`config.mk`:
```
export PLATFORM = asap7
export DESIGN_NAME = wb_host_seq_flat
export DESIGN_NICKNAME = d
export VERILOG_FILES = /design/src/rtl/wb_host_seq_if.sv /design/src/rtl/wb_host_seq.sv /design/src/flat_wrapper.sv
export SDC_FILE = /design/constraint.sdc
export NUM_CORES = 1
export LEC_CHECK = 0
export BUFFER_PORTS_ARGS = -buffer_cell BUFx2_ASAP7_75t_R
export CAP_MARGIN = 20
export CELL_PAD_IN_SITES_DETAIL_PLACEMENT = 2
export CELL_PAD_IN_SITES_GLOBAL_PLACEMENT = 2
export CORE_MARGIN = 2.5
export CORE_UTILIZATION = 35
export CORNER = TC
export CTS_BUF_LIST = BUFx8_ASAP7_75t_R
export DETAILED_ROUTE_END_ITERATION = 16
export GPL_TIMING_DRIVEN = 0
export PLACE_DENSITY_LB_ADDON = 0.1
export REMOVE_ABC_BUFFERS = 1
export SKIP_CTS_REPAIR_TIMING = 1
export SYNTH_ARGS = -nofsm -noshare
export SYNTH_HDL_FRONTEND = slang
export SYNTH_SLANG_ARGS = --single-unit
```
`constraint.sdc`:
```
# times in ps, capacitances in fF
create_clock -name wb_clk_i -period 418 [get_ports wb_clk_i]
set_input_delay 0 -clock wb_clk_i [delete_from_list [all_inputs] [get_ports wb_clk_i]]
set_output_delay 0 -clock wb_clk_i [all_outputs]
set_load 0.5 [all_outputs]
```
`src/rtl/wb_host_seq_if.sv`:
```
// Command, response and Wishbone master signals of wb_host_seq grouped as one bundle.
// The master modport is the sequencer; the slave modport is the command source, response sink and bus slave.
interface wb_host_seq_if;
  logic        cmd_valid_i;
  logic        cmd_ready_o;
  logic        cmd_we_i;
  logic [31:0] cmd_adr_i;
  logic [31:0] cmd_dat_i;
  logic [3:0]  cmd_sel_i;

  logic        rsp_valid_o;
  logic        rsp_ready_i;
  logic [31:0] rsp_dat_o;
  logic        rsp_err_o;

  logic        wbm_cyc_o;
  logic        wbm_stb_o;
  logic        wbm_we_o;
  logic [3:0]  wbm_sel_o;
  logic [31:0] wbm_adr_o;
  logic [31:0] wbm_dat_o;
  logic        wbm_ack_i;
  logic [31:0] wbm_dat_i;

  modport master (
    input  cmd_valid_i, cmd_we_i, cmd_adr_i, cmd_dat_i, cmd_sel_i,
    output cmd_ready_o,
    output rsp_valid_o, rsp_dat_o, rsp_err_o,
    input  rsp_ready_i,
    output wbm_cyc_o, wbm_stb_o, wbm_we_o, wbm_sel_o, wbm_adr_o, wbm_dat_o,
    input  wbm_ack_i, wbm_dat_i
  );

  modport slave (
    output cmd_valid_i, cmd_we_i, cmd_adr_i, cmd_dat_i, cmd_sel_i,
    input  cmd_ready_o,
    input  rsp_valid_o, rsp_dat_o, rsp_err_o,
    output rsp_ready_i,
    input  wbm_cyc_o, wbm_stb_o, wbm_we_o, wbm_sel_o, wbm_adr_o, wbm_dat_o,
    output wbm_ack_i, wbm_dat_i
  );
endinterface

```
`src/rtl/wb_host_seq.sv`:
```
// Single-transfer Wishbone classic initiator driven by a valid/ready command channel.
// Returns read data or a timeout error on a valid/ready response channel.
//
// state | meaning
// IDLE  | ready for a command, bus idle
// BUS   | cyc/stb asserted, waiting for ack or timeout
// RESP  | response held until consumed
module wb_host_seq #(
  parameter int TIMEOUT_CYCLES = 64,
  parameter int TXN_CNT_W      = 16
) (
  input  logic                 wb_clk_i,
  input  logic                 wb_rst_ni,
  wb_host_seq_if.master        bus,
  output logic [TXN_CNT_W-1:0] txn_cnt_o,
  output logic [7:0]           err_cnt_o,
  output logic                 stray_ack_o
);

  typedef enum logic [1:0] {IDLE, BUS, RESP} state_t;

  localparam logic [15:0] WAIT_LAST = 16'(TIMEOUT_CYCLES - 1);

  state_t      state;
  logic [15:0] wait_cnt;
  logic        cyc_q;

  assign bus.wbm_cyc_o = cyc_q;
  assign bus.wbm_stb_o = cyc_q;

  always_ff @(posedge wb_clk_i or negedge wb_rst_ni) begin
    if (!wb_rst_ni) begin
      state           <= IDLE;
      wait_cnt        <= '0;
      cyc_q           <= 1'b0;
      bus.cmd_ready_o <= 1'b0;
      bus.rsp_valid_o <= 1'b0;
      bus.rsp_dat_o   <= '0;
      bus.rsp_err_o   <= 1'b0;
      bus.wbm_we_o    <= 1'b0;
      bus.wbm_sel_o   <= '0;
      bus.wbm_adr_o   <= '0;
      bus.wbm_dat_o   <= '0;
      txn_cnt_o       <= '0;
      err_cnt_o       <= '0;
      stray_ack_o     <= 1'b0;
    end else begin
      // cyc_q is the registered bus cycle, so this sees exactly what the slave saw
      if (bus.wbm_ack_i && !cyc_q) stray_ack_o <= 1'b1;

      unique case (state)
        IDLE: begin
          bus.cmd_ready_o <= 1'b1;
          if (bus.cmd_valid_i && bus.cmd_ready_o) begin
            bus.cmd_ready_o <= 1'b0;
            cyc_q           <= 1'b1;
            bus.wbm_we_o    <= bus.cmd_we_i;
            bus.wbm_sel_o   <= bus.cmd_sel_i;
            bus.wbm_adr_o   <= bus.cmd_adr_i;
            bus.wbm_dat_o   <= bus.cmd_we_i ? bus.cmd_dat_i : 32'h0;
            wait_cnt        <= '0;
            state           <= BUS;
          end
        end
        BUS: begin
          if (bus.wbm_ack_i) begin
            cyc_q           <= 1'b0;
            bus.rsp_valid_o <= 1'b1;
            bus.rsp_dat_o   <= bus.wbm_we_o ? 32'h0 : bus.wbm_dat_i;
            bus.rsp_err_o   <= 1'b0;
            state           <= RESP;
          end else if (wait_cnt == WAIT_LAST) begin
            cyc_q           <= 1'b0;
            bus.rsp_valid_o <= 1'b1;
            bus.rsp_dat_o   <= 32'h0;
            bus.rsp_err_o   <= 1'b1;
            if (err_cnt_o != 8'hFF) err_cnt_o <= err_cnt_o + 8'd1;
            state           <= RESP;
          end else begin
            wait_cnt <= wait_cnt + 16'd1;
          end
        end
        RESP: begin
          if (bus.rsp_ready_i) begin
            bus.rsp_valid_o <= 1'b0;
            bus.cmd_ready_o <= 1'b1;
            txn_cnt_o       <= txn_cnt_o + 1'b1;
            state           <= IDLE;
          end
        end
        default: state <= IDLE;
      endcase
    end
  end

endmodule
```
`src/flat_wrapper.sv`:
```
// flat-port wrapper written by rule: the top's interface ports become plain ports
module wb_host_seq_flat 
#(
  parameter int TIMEOUT_CYCLES = 64,
  parameter int TXN_CNT_W      = 16
)
  (wb_clk_i, wb_rst_ni, txn_cnt_o, err_cnt_o, stray_ack_o, bus_cmd_valid_i, bus_cmd_we_i, bus_cmd_adr_i, bus_cmd_dat_i, bus_cmd_sel_i, bus_cmd_ready_o, bus_rsp_valid_o, bus_rsp_dat_o, bus_rsp_err_o, bus_rsp_ready_i, bus_wbm_cyc_o, bus_wbm_stb_o, bus_wbm_we_o, bus_wbm_sel_o, bus_wbm_adr_o, bus_wbm_dat_o, bus_wbm_ack_i, bus_wbm_dat_i);
  wb_host_seq_if bus_i ();
  input  logic wb_clk_i;
  input  logic wb_rst_ni;
  output logic [TXN_CNT_W-1:0] txn_cnt_o;
  output logic [7:0] err_cnt_o;
  output logic stray_ack_o;
  input wire logic [$bits(bus_i.cmd_valid_i)-1:0] bus_cmd_valid_i;
  input wire logic [$bits(bus_i.cmd_we_i)-1:0] bus_cmd_we_i;
  input wire logic [$bits(bus_i.cmd_adr_i)-1:0] bus_cmd_adr_i;
  input wire logic [$bits(bus_i.cmd_dat_i)-1:0] bus_cmd_dat_i;
  input wire logic [$bits(bus_i.cmd_sel_i)-1:0] bus_cmd_sel_i;
  output wire logic [$bits(bus_i.cmd_ready_o)-1:0] bus_cmd_ready_o;
  output wire logic [$bits(bus_i.rsp_valid_o)-1:0] bus_rsp_valid_o;
  output wire logic [$bits(bus_i.rsp_dat_o)-1:0] bus_rsp_dat_o;
  output wire logic [$bits(bus_i.rsp_err_o)-1:0] bus_rsp_err_o;
  input wire logic [$bits(bus_i.rsp_ready_i)-1:0] bus_rsp_ready_i;
  output wire logic [$bits(bus_i.wbm_cyc_o)-1:0] bus_wbm_cyc_o;
  output wire logic [$bits(bus_i.wbm_stb_o)-1:0] bus_wbm_stb_o;
  output wire logic [$bits(bus_i.wbm_we_o)-1:0] bus_wbm_we_o;
  output wire logic [$bits(bus_i.wbm_sel_o)-1:0] bus_wbm_sel_o;
  output wire logic [$bits(bus_i.wbm_adr_o)-1:0] bus_wbm_adr_o;
  output wire logic [$bits(bus_i.wbm_dat_o)-1:0] bus_wbm_dat_o;
  input wire logic [$bits(bus_i.wbm_ack_i)-1:0] bus_wbm_ack_i;
  input wire logic [$bits(bus_i.wbm_dat_i)-1:0] bus_wbm_dat_i;
  assign bus_i.cmd_valid_i = bus_cmd_valid_i;
  assign bus_i.cmd_we_i = bus_cmd_we_i;
  assign bus_i.cmd_adr_i = bus_cmd_adr_i;
  assign bus_i.cmd_dat_i = bus_cmd_dat_i;
  assign bus_i.cmd_sel_i = bus_cmd_sel_i;
  assign bus_cmd_ready_o = bus_i.cmd_ready_o;
  assign bus_rsp_valid_o = bus_i.rsp_valid_o;
  assign bus_rsp_dat_o = bus_i.rsp_dat_o;
  assign bus_rsp_err_o = bus_i.rsp_err_o;
  assign bus_i.rsp_ready_i = bus_rsp_ready_i;
  assign bus_wbm_cyc_o = bus_i.wbm_cyc_o;
  assign bus_wbm_stb_o = bus_i.wbm_stb_o;
  assign bus_wbm_we_o = bus_i.wbm_we_o;
  assign bus_wbm_sel_o = bus_i.wbm_sel_o;
  assign bus_wbm_adr_o = bus_i.wbm_adr_o;
  assign bus_wbm_dat_o = bus_i.wbm_dat_o;
  assign bus_i.wbm_ack_i = bus_wbm_ack_i;
  assign bus_i.wbm_dat_i = bus_wbm_dat_i;
  wb_host_seq #(.TIMEOUT_CYCLES(TIMEOUT_CYCLES), .TXN_CNT_W(TXN_CNT_W)) u_core (.wb_clk_i(wb_clk_i), .wb_rst_ni(wb_rst_ni), .bus(bus_i), .txn_cnt_o(txn_cnt_o), .err_cnt_o(err_cnt_o), .stray_ack_o(stray_ack_o));
endmodule
```
# Yosys cells after proc, flatten, opt, wreduce, memory -nomap -nowiden
# Cells that the tools add are included.
[word_totals] out_inout_bits=131 elab_cells=69 register_bits=148
[classes] bitwise_logic=1 n_eq_ne=9 muxes=25 add_sub_neg=3 reduce_logical=17
[op_table] operator="32-bit 2-to-1 mux" count=4
[op_table] operator="16-bit 2-to-1 mux" count=3
[op_table] operator="16-bit by 1-bit adder with 16-bit output (second input constant)" count=2
[op_table] operator="16-bit one-hot mux with 2 select lines" count=1
[op_table] operator="16-bit by 6-bit == test with 1-bit output (second input constant)" count=1
[op_table] operator="1-bit 2-to-1 mux" count=9
[op_table] operator="3-bit AND reduction" count=3
[op_table] operator="8-bit by 1-bit adder with 8-bit output (second input constant)" count=1
[op_table] operator="2-bit 2-to-1 mux" count=4
[op_table] operator="8-bit != test (second input constant)" count=1
[op_table] operator="2-bit AND reduction" count=4
[op_table] operator="4-bit AND reduction" count=2
[op_table] operator="2-bit nonzero test" count=4
[op_table] operator="2-bit != test (second input constant)" count=3
[op_table] operator="1-bit one-hot mux with 2 select lines" count=3
[op_table] operator="2-bit one-hot mux with 3 select lines" count=1
[op_table] operator="3-bit by 2-bit != test with 1-bit output (second input constant)" count=1
[op_table] operator="2-bit by 1-bit == test with 1-bit output (second input constant)" count=1
[op_table] operator="2-bit == test (second input constant)" count=1
[op_table] operator="1-bit logical AND" count=2
[op_table] operator="2-bit logical NOT" count=1
[op_table] operator="2-bit by 1-bit != test with 1-bit output (second input constant)" count=1
[op_table] operator="1-bit logical NOT" count=1
[op_table] operator="1-bit inverter" count=1

# Logic depth before layout (Yosys ltp)
# Gate-level depths: netlist of run 1.
[logic_depth] depth_word=4 ltp_mapped=7 depth_no_buf=5

# Worst setup path after synthesis of run 1
# No wires, ideal clock.
[synth_timing] path_kind="register to register" startpoint="register u_core.wait_cnt[0]" endpoint="register u_core.err_cnt_o[3]" slack_ps=99.4 arrival_ps=294.3 stages_incl_launch_ff=8 setup_time_ps=24.2 synth_period_minus_slack_ps=318.6 cell_sequence="DFFASRHQNx1 -> OR4x1 -> BUFx6f -> OR3x1 -> OR5x1 -> BUFx3 -> OR4x1 -> XNOR2x1"
[synth_between] elab_chain_cells=2
[synth_rtl] item="from (decl)" line="wb_host_seq.sv:25" text="logic [15:0] wait_cnt;"
[synth_rtl] item="from (signal assigned)" line="wb_host_seq.sv:80" text="wait_cnt <= wait_cnt + 16'd1;"
[synth_rtl] item="16-bit by 6-bit == test with 1-bit output" line="wb_host_seq.sv:72" text="end else if (wait_cnt == WAIT_LAST) begin"
[synth_rtl] item="4-bit AND reduction (no line)"
[synth_rtl] item="to (signal assigned)" line="wb_host_seq.sv:77" text="if (err_cnt_o != 8'hFF) err_cnt_o <= err_cnt_o + 8'd1;"
[synth_rtl] item="to (decl)" line="wb_host_seq.sv:16" text="output logic [7:0] err_cnt_o,"
# Every way passes these cells.
# A chain may end at the register's enable or synchronous reset.

# Final worst setup path of run 1
[layout_timing] startpoint="register u_core.state[1]" endpoint="register u_core.bus.rsp_dat_o[13] (netlist name)"
[layout_between] elab_chain_cells=2
[layout_rtl] item="from (decl)" line="wb_host_seq.sv:24" text="state_t state;"
[layout_rtl] item="from (signal assigned)" line="wb_host_seq.sv:33" text="state <= IDLE;"
[layout_rtl] item="from (signal assigned)" line="wb_host_seq.sv:62" text="state <= BUS;"
[layout_rtl] item="from (signal assigned)" line="wb_host_seq.sv:71" text="state <= RESP;"
[layout_rtl] item="2-bit by 1-bit == test with 1-bit output" line="wb_host_seq.sv:51" text="unique case (state)"
[layout_rtl] item="2-bit AND reduction (no line)"
# Every way passes these cells.

==> results of run 1 <==
## per-layer routing
| metal | vias up | part of all wire | routed length (um) |
|---|---|---|---|
| M5 | 0 | 0.052 | 201 |
| M2 | 5008 | 0.34 | 1340 |
| M3 | 571 | 0.48 | 1860 |
| M7 | - | 0 | 0 |
| M1 | 3177 | - | - |
| M6 | 0 | 0 | 0 |
| M4 | 134 | 0.12 | 484 |
## logic make-up after synthesis
logic type / after synthesis / synth area share
flip-flops: 148 / 0.576
other: 1 / 0.000449
AO/OA/AOI/OAI: 132 / 0.139
XOR/XNOR: 19 / 0.0317
AND/OR/NAND/NOR: 175 / 0.163
buffers and inverters: 179 / 0.0905
## registers in the layout, summed over array words and instances, names as in the netlist, 2 cells and up
name and count:
u_core.err_cnt_o 8, u_core.bus.wbm_sel_o 4, u_core.wait_cnt 16, u_core.state 2
u_core.bus.wbm_adr_o 32, u_core.txn_cnt_o 16, u_core.bus.wbm_dat_o 32, u_core.bus.rsp_dat_o 32
## through the flow
stage	std cells	util	TNS [ps]	total power, uW
3_5_place_dp	1139	0.456	-623	1220
5_1_grt	1406	0.536	-1.33	1690
6_report	1406	0.536	0	1630
2_1_floorplan	770	-	-85.9	945
4_1_cts	1171	0.473	-579	1560
3_3_place_gp	1128	0.447	-6688	1200
## cell usage in the layout, fill, tap and decap left out
| master | count |
|---|---|
| AO32x1 | 1 |
| AND5x1 | 1 |
| OR2x2 | 9 |
| BUFx24 | 2 |
| INVx1 | 149 |
| INVx6 | 1 |
| BUFx8 | 18 |
| AND4x1 | 6 |
| TIEHIx1 | 148 |
| NAND2x1 | 14 |
| INVx3 | 1 |
| OR5x1 | 4 |
| AO22x1 | 32 |
| BUFx10 | 4 |
| NAND2x2 | 1 |
| OA21x2 | 6 |
| NOR3x1 | 1 |
| AO221x1 | 1 |
| AND2x2 | 44 |
| AO21x1 | 80 |
| OR4x1 | 14 |
| DFFASRHQNx1 | 148 |
| INVx4 | 2 |
| NAND3x1 | 1 |
| BUFx2 | 470 |
| XNOR2x2 | 16 |
| AOI21x1 | 1 |
| XNOR2x1 | 3 |
| BUFx6f | 5 |
| BUFx4f | 1 |
| NOR2x1 | 6 |
| INVx2 | 2 |
| OR3x1 | 25 |
| AOI22x1 | 2 |
| OAI21x1 | 8 |
| OA211x2 | 1 |
| AND3x1 | 49 |
| CKINVDCx5p33 | 2 |
| INVx5 | 5 |
## report_power, final
group / internal (uW) / total, uW / switching, uW
clock network: 163 / 343 / 180
logic: 337 / 677 / 340
registers: 539 / 609 / 69.7
## worst reg2reg max path: cells and delay by family, from the launching register on
family	cells	stage delay, ps
flip-flops	1	85
AO/OA/AOI/OAI	2	123
AND/OR/NAND/NOR	2	144
buffers and inverters	1	32
## how the worst max path moves through the flow
stage	startpoint	end	slack (ps)	cells after the start
2_1_floorplan	u_core.state[0]$_DFFE_PN0P_	u_core.wait_cnt[10]$_DFFE_PN0P_	-24	5
3_3_place_gp	u_core.state[0]$_DFFE_PN0P_	u_core.wait_cnt[10]$_DFFE_PN0P_	-118	5
3_5_place_dp	u_core.state[1]$_DFFE_PN0P_	u_core.bus.rsp_dat_o[17]$_DFFE_PN0P_	-21	5
4_1_cts	u_core.state[1]$_DFFE_PN0P_	u_core.bus.rsp_dat_o[31]$_DFFE_PN0P_	-19	5
5_1_grt	u_core.state[1]$_DFFE_PN0P_	u_core.bus.rsp_dat_o[13]$_DFFE_PN0P_	-1	5
6_report	u_core.state[1]$_DFFE_PN0P_	u_core.bus.rsp_dat_o[13]$_DFFE_PN0P_	14	5
## cell type report
| cell class | instances | area (um2) |
|---|---|---|
| inverter | 148 | 6.47 |
| tap | 122 | 3.56 |
| clock buffer | 18 | 3.15 |
| tie | 148 | 6.47 |
| clock inverter | 14 | 1.68 |
| timing repair buffer | 482 | 36.8 |
| sequential | 148 | 56.1 |
| multi-input combinational | 326 | 32.6 |
| fill | 2009 | 127 |
==> results.md, run 1 <==
* TritonCTS clock tree: done
* Pwr/cell area at 11100 mW/mm2
* # rows at 61
* Fin Clk Skew at 4.87 ps
* Area delta synth->final at 50.6%
* Dpl cell area at 125 um2
* Global-route wire length before repair at 4330 um
* Slowest-stage cell, CP: DFFASRHQNx1
* Violated checks: negative hold slack
* Peak supply drop at 4.37 mV
* WP buf/inv at 1
* GPL Wtd Cong at 0.514
* Routing usage on M3 at 0.127
* Die Span X at 21.7 um
* Critical Path AT at 448 ps
* Final worst slack at 14.1 ps
* Fraction of layout instances using a drive strength above 1 at 0.460
* Area leader, netlist: DFFASRHQNx1
* Vias per cell at 6.32
* Critical Path End Type: flop
* Crit Path Category: reg2reg
* Commonest cells post-synth: 148 x DFFASRHQNx1, 148 x INVx1, 80 x AO21x1
* Count of final setup violators at 0
* Crit-path cells: INVx1 -> OR3x1 -> AO21x1 -> NAND2x2 -> AO22x1
* Reg clk slew, reported paths at 19 ps
* Later-pin clock latency in the skew report at 64 ps
* DIE AREA at 470 um2
* Slew Limit Fails at 0
* P_leak at 0.107 uW
* Vias at 8890
* Max-cap viol count at 0
* Post-synthesis cell type count at 29
* Cell family with most CP delay: simple AND/OR/NAND/NOR gates
* Final nets at 1377
* Post-synth top area share at 0.576
* Synth Area per Inst at 0.149 um2
* Max Fclk at 2.48 GHz
* RR Endpoint: u_core.bus.rsp_dat_o[13]$_DFFE_PN0P_
* Hold Path Depth at 4
* Avg WL per Cell at 2.76 um
* Hold Path Class: in2reg
* Drt first pass iters at 4
* Design area at 147 um2
* Yosys synthesis warning count at 1
* Hold Path Sink: u_core.bus.rsp_dat_o[9]$_DFFE_PN0P_
* Outcome: finished, violations left
* Register area share after synthesis at 0.576
* Reg2Reg Setup Slack at 14 ps
* Worst r2r path cells at 5
* Clock tree buffer depth at 2
* GR peak layer: M2
* Root buf cell: BUFx8
* Core ar. at 274 um2
* Top cells by area, synth: DFFASRHQNx1 58%, AO21x1 7.2%, INVx1 6.6%
* Crit start category: flop
* Worst Tran Pin Value at 220 ps
* Fin crit period at 404 ps
* Fin crit share at 0.966
* DRC at 0
* ANT cells at 0
* Number of DRC markers in iteration 0 at 170
* Maximum fanout along the worst path at 35
* FF-to-FF Start: u_core.state[1]$_DFFE_PN0P_
* Hold WS at -9.89 ps
* GRT M4 Usage at 0.0604
* Port Buffers at 236
* Post-DRT Antenna Nets at 0
* Grt ovf at 0
* HP Start: bus_wbm_dat_i[9]
* Asr flop ratio synth at 1.00
* CP Data Required Time at 462 ps
* Synthesized area at 97.5 um2
* Largest net degree at the start of global routing at 54
* Main synth FF type: DFFASRHQNx1
* Place WS at -21.4 ps
* Hold Violations, Final at 30
* Gr usage total at 0.0739
* Max stage delay on crit path at 85 ps
* Post-Syn Instances at 654
* Number of global-route vias before repair at 7144
* Slew margin rel. at 0.313
* CTS H-Tree Depth at 4
* Flops & latches, synth at 148
* TritonCTS Buffers at 17
* M2 GRT Util at 0.141
* Dpl hpwl at 2320 um
* Ports at 237
* Die Y-Extent at 21.7 um
* Initial core utilization at 0.356
* Total routed wirelength at 3880 um
* Clock net sink count at 148
Power figures use the tool's default switching activity.
==> run 2, diff against run 1 <==
--- a/config.mk
+++ b/config.mk
@@ -14,7 +14,6 @@
 export CORNER = TC
 export CTS_BUF_LIST = BUFx8_ASAP7_75t_R
 export DETAILED_ROUTE_END_ITERATION = 16
-export GPL_TIMING_DRIVEN = 0
 export PLACE_DENSITY_LB_ADDON = 0.1
 export REMOVE_ABC_BUFFERS = 1
 export SKIP_CTS_REPAIR_TIMING = 1
==> run 2 against run 1 <==
Against the previous run:
- the flow still finishes with violations (negative hold slack)
- sequential power fell by 0.7%
- worst hold slack lost 18 ps
- clock skew shrank 0.15 ps
- utilization decreased by 0.52 points
- cell area is 0.97% lower
- first-iteration DRC count down 17%
- count of clock-buffer cells in the layout is 1 lower
- via count shrank 0.13%
==> results.md, run 2 (same netlist as run 1, synthesis figures left out) <==
* Critical Path AT at 397 ps (was 448 ps)
* Hold Path Depth at 3 (was 4)
* Peak supply drop at 4.88 mV (was 4.37 mV)
* Largest net degree at the start of global routing at 71 (was 54)
* Fin crit period at 351 ps (was 404 ps)
* Port Buffers at 236 (unchanged)
* Later-pin clock latency in the skew report at 64 ps (about the same)
* Reg2Reg Setup Slack at 67 ps (was 14 ps)
* Top Registers: u_core.bus.rsp_dat_o: 32 flops, u_core.bus.wbm_adr_o: 32 flops, u_core.bus.wbm_dat_o: 32 flops (unchanged)
* CTS H-Tree Depth at 4 (unchanged)
* Die Y-Extent at 21.7 um (unchanged)
* Switching power total at 587 uW (was 590 uW)
* Slew Limit Fails at 0 (unchanged)
* Hold WS at -28.3 ps (was -9.89 ps)
* Fin Clk Skew at 4.73 ps (was 4.87 ps)
* Clock network power share at 0.207 (was 0.211)
* Root buf cell: BUFx8 (unchanged)
* Max Fclk at 2.85 GHz (was 2.48 GHz)
* Place WS at 89.4 ps (was -21.4 ps)
* P_leak at 0.105 uW (was 0.107 uW)
* ANT cells at 0 (unchanged)
* Hold Path Class: in2reg (unchanged)
* Area delta synth->final at 49.1% (was 50.6%)
* Crit-path cells: INVx1 -> OR3x1 -> AO21x1 -> NAND2x1 -> BUFx3 -> AO22x1 -> BUFx2 (was INVx1 -> OR3x1 -> AO21x1 -> NAND2x2 -> AO22x1)
* DRC at 0 (unchanged)
* Slowest-stage cell, CP: DFFASRHQNx1 (unchanged)
* CP Data Required Time at 464 ps (was 462 ps)
* # rows at 61 (unchanged)
* Reg clk slew, reported paths at 19 ps (about the same)
* Cell family with most CP delay: buffers and inverters (was simple AND/OR/NAND/NOR gates)
* Outcome: finished, violations left (unchanged)
* Crit Path Category: reg2reg (unchanged)
* Violated checks: negative hold slack (unchanged)
* Ports at 237 (unchanged)
* WP buf/inv at 3 (was 1)
* Final nets at 1376 (was 1377)
* Critical Path End Type: flop (unchanged)
* Commonest non-fill, non-tap cells in the layout: 470 x BUFx2, 149 x INVx1, 148 x DFFASRHQNx1, 148 x TIEHIx1, 80 x AO21x1 (unchanged)
* Grt ovf at 0 (unchanged)
* Count of final setup violators at 0 (unchanged)
* Fraction of layout instances using a drive strength above 1 at 0.458 (was 0.460)
* TritonCTS Buffers at 17 (unchanged)
* Clock tree buffer depth at 2 (unchanged)
* Setup TNS at 0 ps (unchanged)
* Hold Violations, Final at 10 (was 30)
* Drt first pass iters at 4 (unchanged)
* Pwr/cell area at 11200 mW/mm2 (was 11100 mW/mm2)
* Dpl hpwl at 2260 um (was 2320 um)
* Sequential share of power at 0.373 (was 0.374)
* RSZ-0062 raised after global routing: no
* Combinational power share at 0.420 (was 0.416)
* Initial core utilization at 0.356 (unchanged)
* Final worst slack at 67.4 ps (was 14.1 ps)
* Worst r2r path cells at 7 (was 5)
* Gr usage total at 0.0734 (was 0.0739)
* DRT M2 WL at 1280 um (was 1340 um)
* Max stage delay on crit path at 85 ps (about the same)
* Slew margin rel. at 0.429 (was 0.313)
* Fillers at 2009 (unchanged)
* Clock net sink count at 148 (unchanged)
* Vias per cell at 6.32 (about the same)
* Worst Tran Pin Value at 183 ps (was 220 ps)
* Cell Int Power at 1040 uW (about the same)
* Vias at 8878 (was 8890)
* GPL Wtd Cong at 0.525 (was 0.514)
* TritonCTS clock tree: done (unchanged)
* Maximum fanout along the worst path at 35 (unchanged)
* Switch share at 0.362 (about the same)
* Post-DRT Antenna Nets at 0 (unchanged)
* Die Span X at 21.7 um (unchanged)
* Crit start category: flop (unchanged)
* Total routed wirelength at 3850 um (was 3880 um)
* Most common cell after layout, fill and taps aside: BUFx2 (unchanged)
* DIE AREA at 470 um2 (unchanged)
* Fin crit share at 0.839 (was 0.966)
* Global-route wire length before repair at 4300 um (was 4330 um)
* Avg WL per Cell at 2.74 um (was 2.76 um)
* Number of global-route vias before repair at 7097 (was 7144)
* Worst path depth at 7 (was 5)
* M3 Routed Length at 1860 um (unchanged)
* Max-cap viol count at 0 (unchanged)
* Routed wl M4 at 494 um (was 484 um)
* Number of DRC markers in iteration 0 at 141 (was 170)
* Core ar. at 274 um2 (unchanged)
## run 2: worst min-delay path, stage by stage
cell,delay (ps)
BUFx2,15
AND2x2,18
AO21x1,17
## run 2: path summary, 6_finish.rpt
check                                                start                                   end
min in group asynchronous                        wb_rst_ni  u_core.bus.wbm_adr_o[17]$_DFFE_PN0P_
max in group asynchronous                        wb_rst_ni  u_core.bus.wbm_dat_o[23]$_DFFE_PN0P_
min                                       bus_cmd_adr_i[6]   u_core.bus.wbm_adr_o[6]$_DFFE_PN0P_
min reg2reg                u_core.wait_cnt[13]$_DFFE_PN0P_       u_core.wait_cnt[13]$_DFFE_PN0P_
max reg2reg                    u_core.state[1]$_DFFE_PN0P_  u_core.bus.rsp_dat_o[15]$_DFFE_PN0P_
max                            u_core.state[1]$_DFFE_PN0P_  u_core.bus.rsp_dat_o[15]$_DFFE_PN0P_
## run 2: metrics by stage
step	utilization	hold slack [ps]	total power (uW)	cells	cell area, um2
2_1_floorplan	-	-21.2	945	770	102
3_3_place_gp	0.450	25.4	1190	1137	123
3_5_place_dp	0.450	25.8	1200	1137	123
4_1_cts	0.468	-47.0	1530	1169	128
5_1_grt	0.531	-30.9	1690	1405	145
6_report	0.531	-28.3	1620	1405	145
## run 2: layout make-up
cell class / count / area [um2] / area share
sequential: 148 / 56.1 / 0.386
timing repair buffer: 481 / 35.6 / 0.245
multi-input combinational: 326 / 32.5 / 0.224
inverter: 148 / 6.47 / 0.0445
tie: 148 / 6.47 / 0.0445
tap: 122 / 3.56 / 0.0245
clock buffer: 17 / 2.97 / 0.0205
clock inverter: 15 / 1.72 / 0.0118
## run 2: power by group through the flow
stage                     Combinational [uW]  Sequential (uW)  Clock [uW]
after floorplan                          348              597           0
after global placement                   590              604           0
after detailed placement                 594              606           0
after CTS                                597              597         336
after global routing                     726              612         351
final                                    683              605         336
## run 2: layer usage
| layer | global-route usage | vias up |
|---|---|---|
| M7 | 0 | - |
| M6 | 0 | 0 |
| M5 | 0.0408 | 6 |
| M4 | 0.0614 | 157 |
| M3 | 0.129 | 600 |
| M2 | 0.136 | 4940 |
| M1 | - | 3175 |
==> run 3, diff against run 2 <==
==> constraint.sdc (replaced) <==
# times in ps, capacitances in fF
create_clock -name wb_clk_i -period 340 [get_ports wb_clk_i]
set_input_delay 0 -clock wb_clk_i [delete_from_list [all_inputs] [get_ports wb_clk_i]]
set_output_delay 0 -clock wb_clk_i [all_outputs]
set_load 0.5 [all_outputs]
==> run 3 against run 2 <==
Against the previous run:
- fmax increased by 9.2%
- die area unchanged
- critical endpoint is now u_core.bus.rsp_dat_o[29]$_DFFE_PN0P_
- the run still ends with negative hold slack unresolved
- setup slack got worse by 49 ps
- sequential cell count unchanged
- via count rose by 0.71%
==> results.md, run 3 (same netlist as run 1, synthesis figures left out) <==
* Outcome: finished, violations left (unchanged)
* Violated checks: negative hold slack (unchanged)
* FF-to-FF Start: u_core.wait_cnt[14]$_DFFE_PN0P_ (was u_core.state[1]$_DFFE_PN0P_)
* Final worst slack at 18.9 ps (was 67.4 ps)
* RSZ-0062 raised after global routing: no (unchanged)
* Routed wl M4 at 487 um (was 494 um)
* Initial core utilization at 0.356 (unchanged)
* Drt first pass iters at 4 (unchanged)
* Slew Limit Fails at 0 (unchanged)
* Layout Cells excl Fill at 1414 (was 1405)
* CTS H-Tree Depth at 4 (unchanged)
* Top Registers: u_core.bus.rsp_dat_o: 32 flops, u_core.bus.wbm_adr_o: 32 flops, u_core.bus.wbm_dat_o: 32 flops (unchanged)
* DRC at 0 (unchanged)
* GPL Wtd Cong at 0.522 (was 0.525)
* DRT M2 WL at 1340 um (was 1280 um)
* Max Fclk at 3.11 GHz (was 2.85 GHz)
* Dpl cell area at 124 um2 (was 123 um2)
* Switching power total at 752 uW (was 587 uW)
* Post-DRT Antenna Nets at 0 (unchanged)
* Hold Violations, Final at 13 (was 10)
* Vias per cell at 6.32 (about the same)
* Max-cap viol count at 0 (unchanged)
* TritonCTS clock tree: done (unchanged)
* Crit start category: flop (unchanged)
* Pwr/cell area at 13900 mW/mm2 (was 11200 mW/mm2)
* Most common cell after layout, fill and taps aside: BUFx2 (unchanged)
* Fin crit share at 0.944 (was 0.839)
* Global-route wire length before repair at 4330 um (was 4300 um)
* Root buf cell: BUFx8 (unchanged)
* Largest net degree at the start of global routing at 71 (unchanged)
* Number of global-route vias before repair at 7274 (was 7097)
* Finished Core Util at 0.536 (was 0.531)
* Area delta synth->final at 50.5% (was 49.1%)
* Setup TNS at 0 ps (unchanged)
* Fin Clk Skew at 4.67 ps (was 4.73 ps)
* Critical Path AT at 380 ps (was 397 ps)
* Count of final setup violators at 0 (unchanged)
* Avg WL per Cell at 2.85 um (was 2.74 um)
* Critical Path End Type: flop (unchanged)
* Clock net sink count at 148 (unchanged)
* Peak supply drop at 5.52 mV (was 4.88 mV)
* Crit path to: u_core.bus.rsp_dat_o[29]$_DFFE_PN0P_ (was u_core.bus.rsp_dat_o[15]$_DFFE_PN0P_)
* CP Data Required Time at 399 ps (was 464 ps)
* Ports at 237 (unchanged)
* Gr usage total at 0.0742 (was 0.0734)
* Later-pin clock latency in the skew report at 65 ps (was 64 ps)
* Total routed wirelength at 4030 um (was 3850 um)
* Cell Int Power at 1290 uW (was 1040 uW)
* Slew margin rel. at 0.556 (was 0.429)
* Routing usage on M3 at 0.131 (was 0.129)
* Clock tree buffer depth at 2 (unchanged)
* CP Launch Point: u_core.wait_cnt[14]$_DFFE_PN0P_ (was u_core.state[1]$_DFFE_PN0P_)
* Design area at 147 um2 (was 145 um2)
* Combinational power share at 0.422 (was 0.420)
* Worst Tran Pin Value at 142 ps (was 183 ps)
* M2 GRT Util at 0.139 (was 0.136)
* Reg2Reg Setup Slack at 19 ps (was 67 ps)
* # rows at 61 (unchanged)
* Die Y-Extent at 21.7 um (unchanged)
* Core ar. at 274 um2 (unchanged)
* Number of DRC markers in iteration 0 at 202 (was 141)
* ANT cells at 0 (unchanged)
* Place WS at 34.5 ps (was 89.4 ps)
* Grt ovf at 0 (unchanged)
* Hold WS at -28.4 ps (was -28.3 ps)
* TritonCTS Buffers at 17 (unchanged)
* Dpl hpwl at 2290 um (was 2260 um)
* GRT M4 Usage at 0.0641 (was 0.0614)
* Crit Path Category: reg2reg (unchanged)
* Fraction of layout instances using a drive strength above 1 at 0.462 (was 0.458)
* GR peak layer: M2 (unchanged)
* Sequential share of power at 0.364 (was 0.373)
* Reg clk slew, reported paths at 18 ps (was 19 ps)
* Vias at 8941 (was 8878)
* P_leak at 0.107 uW (was 0.105 uW)
* DP Cell Count at 1145 (was 1137)
* Clock network power share at 0.214 (was 0.207)
* DIE AREA at 470 um2 (unchanged)
* Final nets at 1385 (was 1376)
* Switch share at 0.369 (was 0.362)
* Port Buffers at 236 (unchanged)
* Maximum fanout along the worst path at 35 (unchanged)
* M3 Routed Length at 2000 um (was 1860 um)
* Worst r2r path cells at 7 (unchanged)
* Commonest non-fill, non-tap cells in the layout: 471 x BUFx2, 149 x INVx1, 148 x DFFASRHQNx1, 148 x TIEHIx1, 80 x AO21x1 (was 470 x BUFx2, 149 x INVx1, 148 x DFFASRHQNx1, 148 x TIEHIx1, 80 x AO21x1)
* Hold Path Class: in2reg (unchanged)
* Fin crit period at 321 ps (was 351 ps)
* Die Span X at 21.7 um (unchanged)
* Fillers at 2038 (was 2009)
* RR Endpoint: u_core.bus.rsp_dat_o[29]$_DFFE_PN0P_ (was u_core.bus.rsp_dat_o[15]$_DFFE_PN0P_)
run 3: how the worst min path moves through the flow:
| stage | depth (start not counted) | startpoint | to | slack, ps |
|---|---|---|---|---|
| 2_1_floorplan | 0 | wb_rst_ni | u_core.bus.cmd_ready_o$_DFFE_PN0P_ | -21 |
| 3_3_place_gp | 2 | bus_wbm_dat_i[18] | u_core.bus.rsp_dat_o[18]$_DFFE_PN0P_ | 25 |
| 5_1_grt | 3 | bus_cmd_adr_i[31] | u_core.bus.wbm_adr_o[31]$_DFFE_PN0P_ | -31 |
| 6_report | 3 | bus_cmd_sel_i[2] | u_core.bus.wbm_sel_o[2]$_DFFE_PN0P_ | -28 |
| 4_1_cts | 2 | bus_wbm_dat_i[9] | u_core.bus.rsp_dat_o[9]$_DFFE_PN0P_ | -47 |
| 3_5_place_dp | 2 | bus_wbm_dat_i[12] | u_core.bus.rsp_dat_o[12]$_DFFE_PN0P_ | 26 |
run 3: power by group through the flow:
stage                     Sequential (uW)  Combinational, uW  Clock, uW
after global placement                739                741          0
after detailed placement              742                745          0
final                                 742                860        436
after floorplan                       734                428          0
after CTS                             731                750        432
after global routing                  749                912        455
run 3: critical path, cell delays in order, from the launching register on:
cell,delay [ps]
DFFASRHQNx1,74
AND4x1,45
AND5x1,56
AO21x1,31
NAND2x1,13
BUFx6f,28
AO22x1,37
BUFx2,22
run 3: final cells by class:
cell class              instances  area [um2]  area share
flip-flops and latches        148        56.1       0.382
repair buffers                490        36.3       0.247
multi-input cells             326        32.5       0.222
inverters                     148        6.47      0.0441
tie cells                     148        6.47      0.0441
well taps                     122        3.56      0.0242
clock buffers                  17        2.97      0.0203
clock inverters                15        2.35      0.0160
run 3: stage by stage:
stage	hold slack (ps)	power, uW
2_1_floorplan	-21.2	1160
3_3_place_gp	25.4	1480
3_5_place_dp	25.8	1490
4_1_cts	-46.6	1910
5_1_grt	-30.8	2120
6_report	-28.4	2040
run 3: routing by layer:
layer	vias up	part of all wire
M1	3191	-
M2	5050	0.33
M3	553	0.50
M4	143	0.12
M5	4	0.049
M6	0	0
M7	-	0
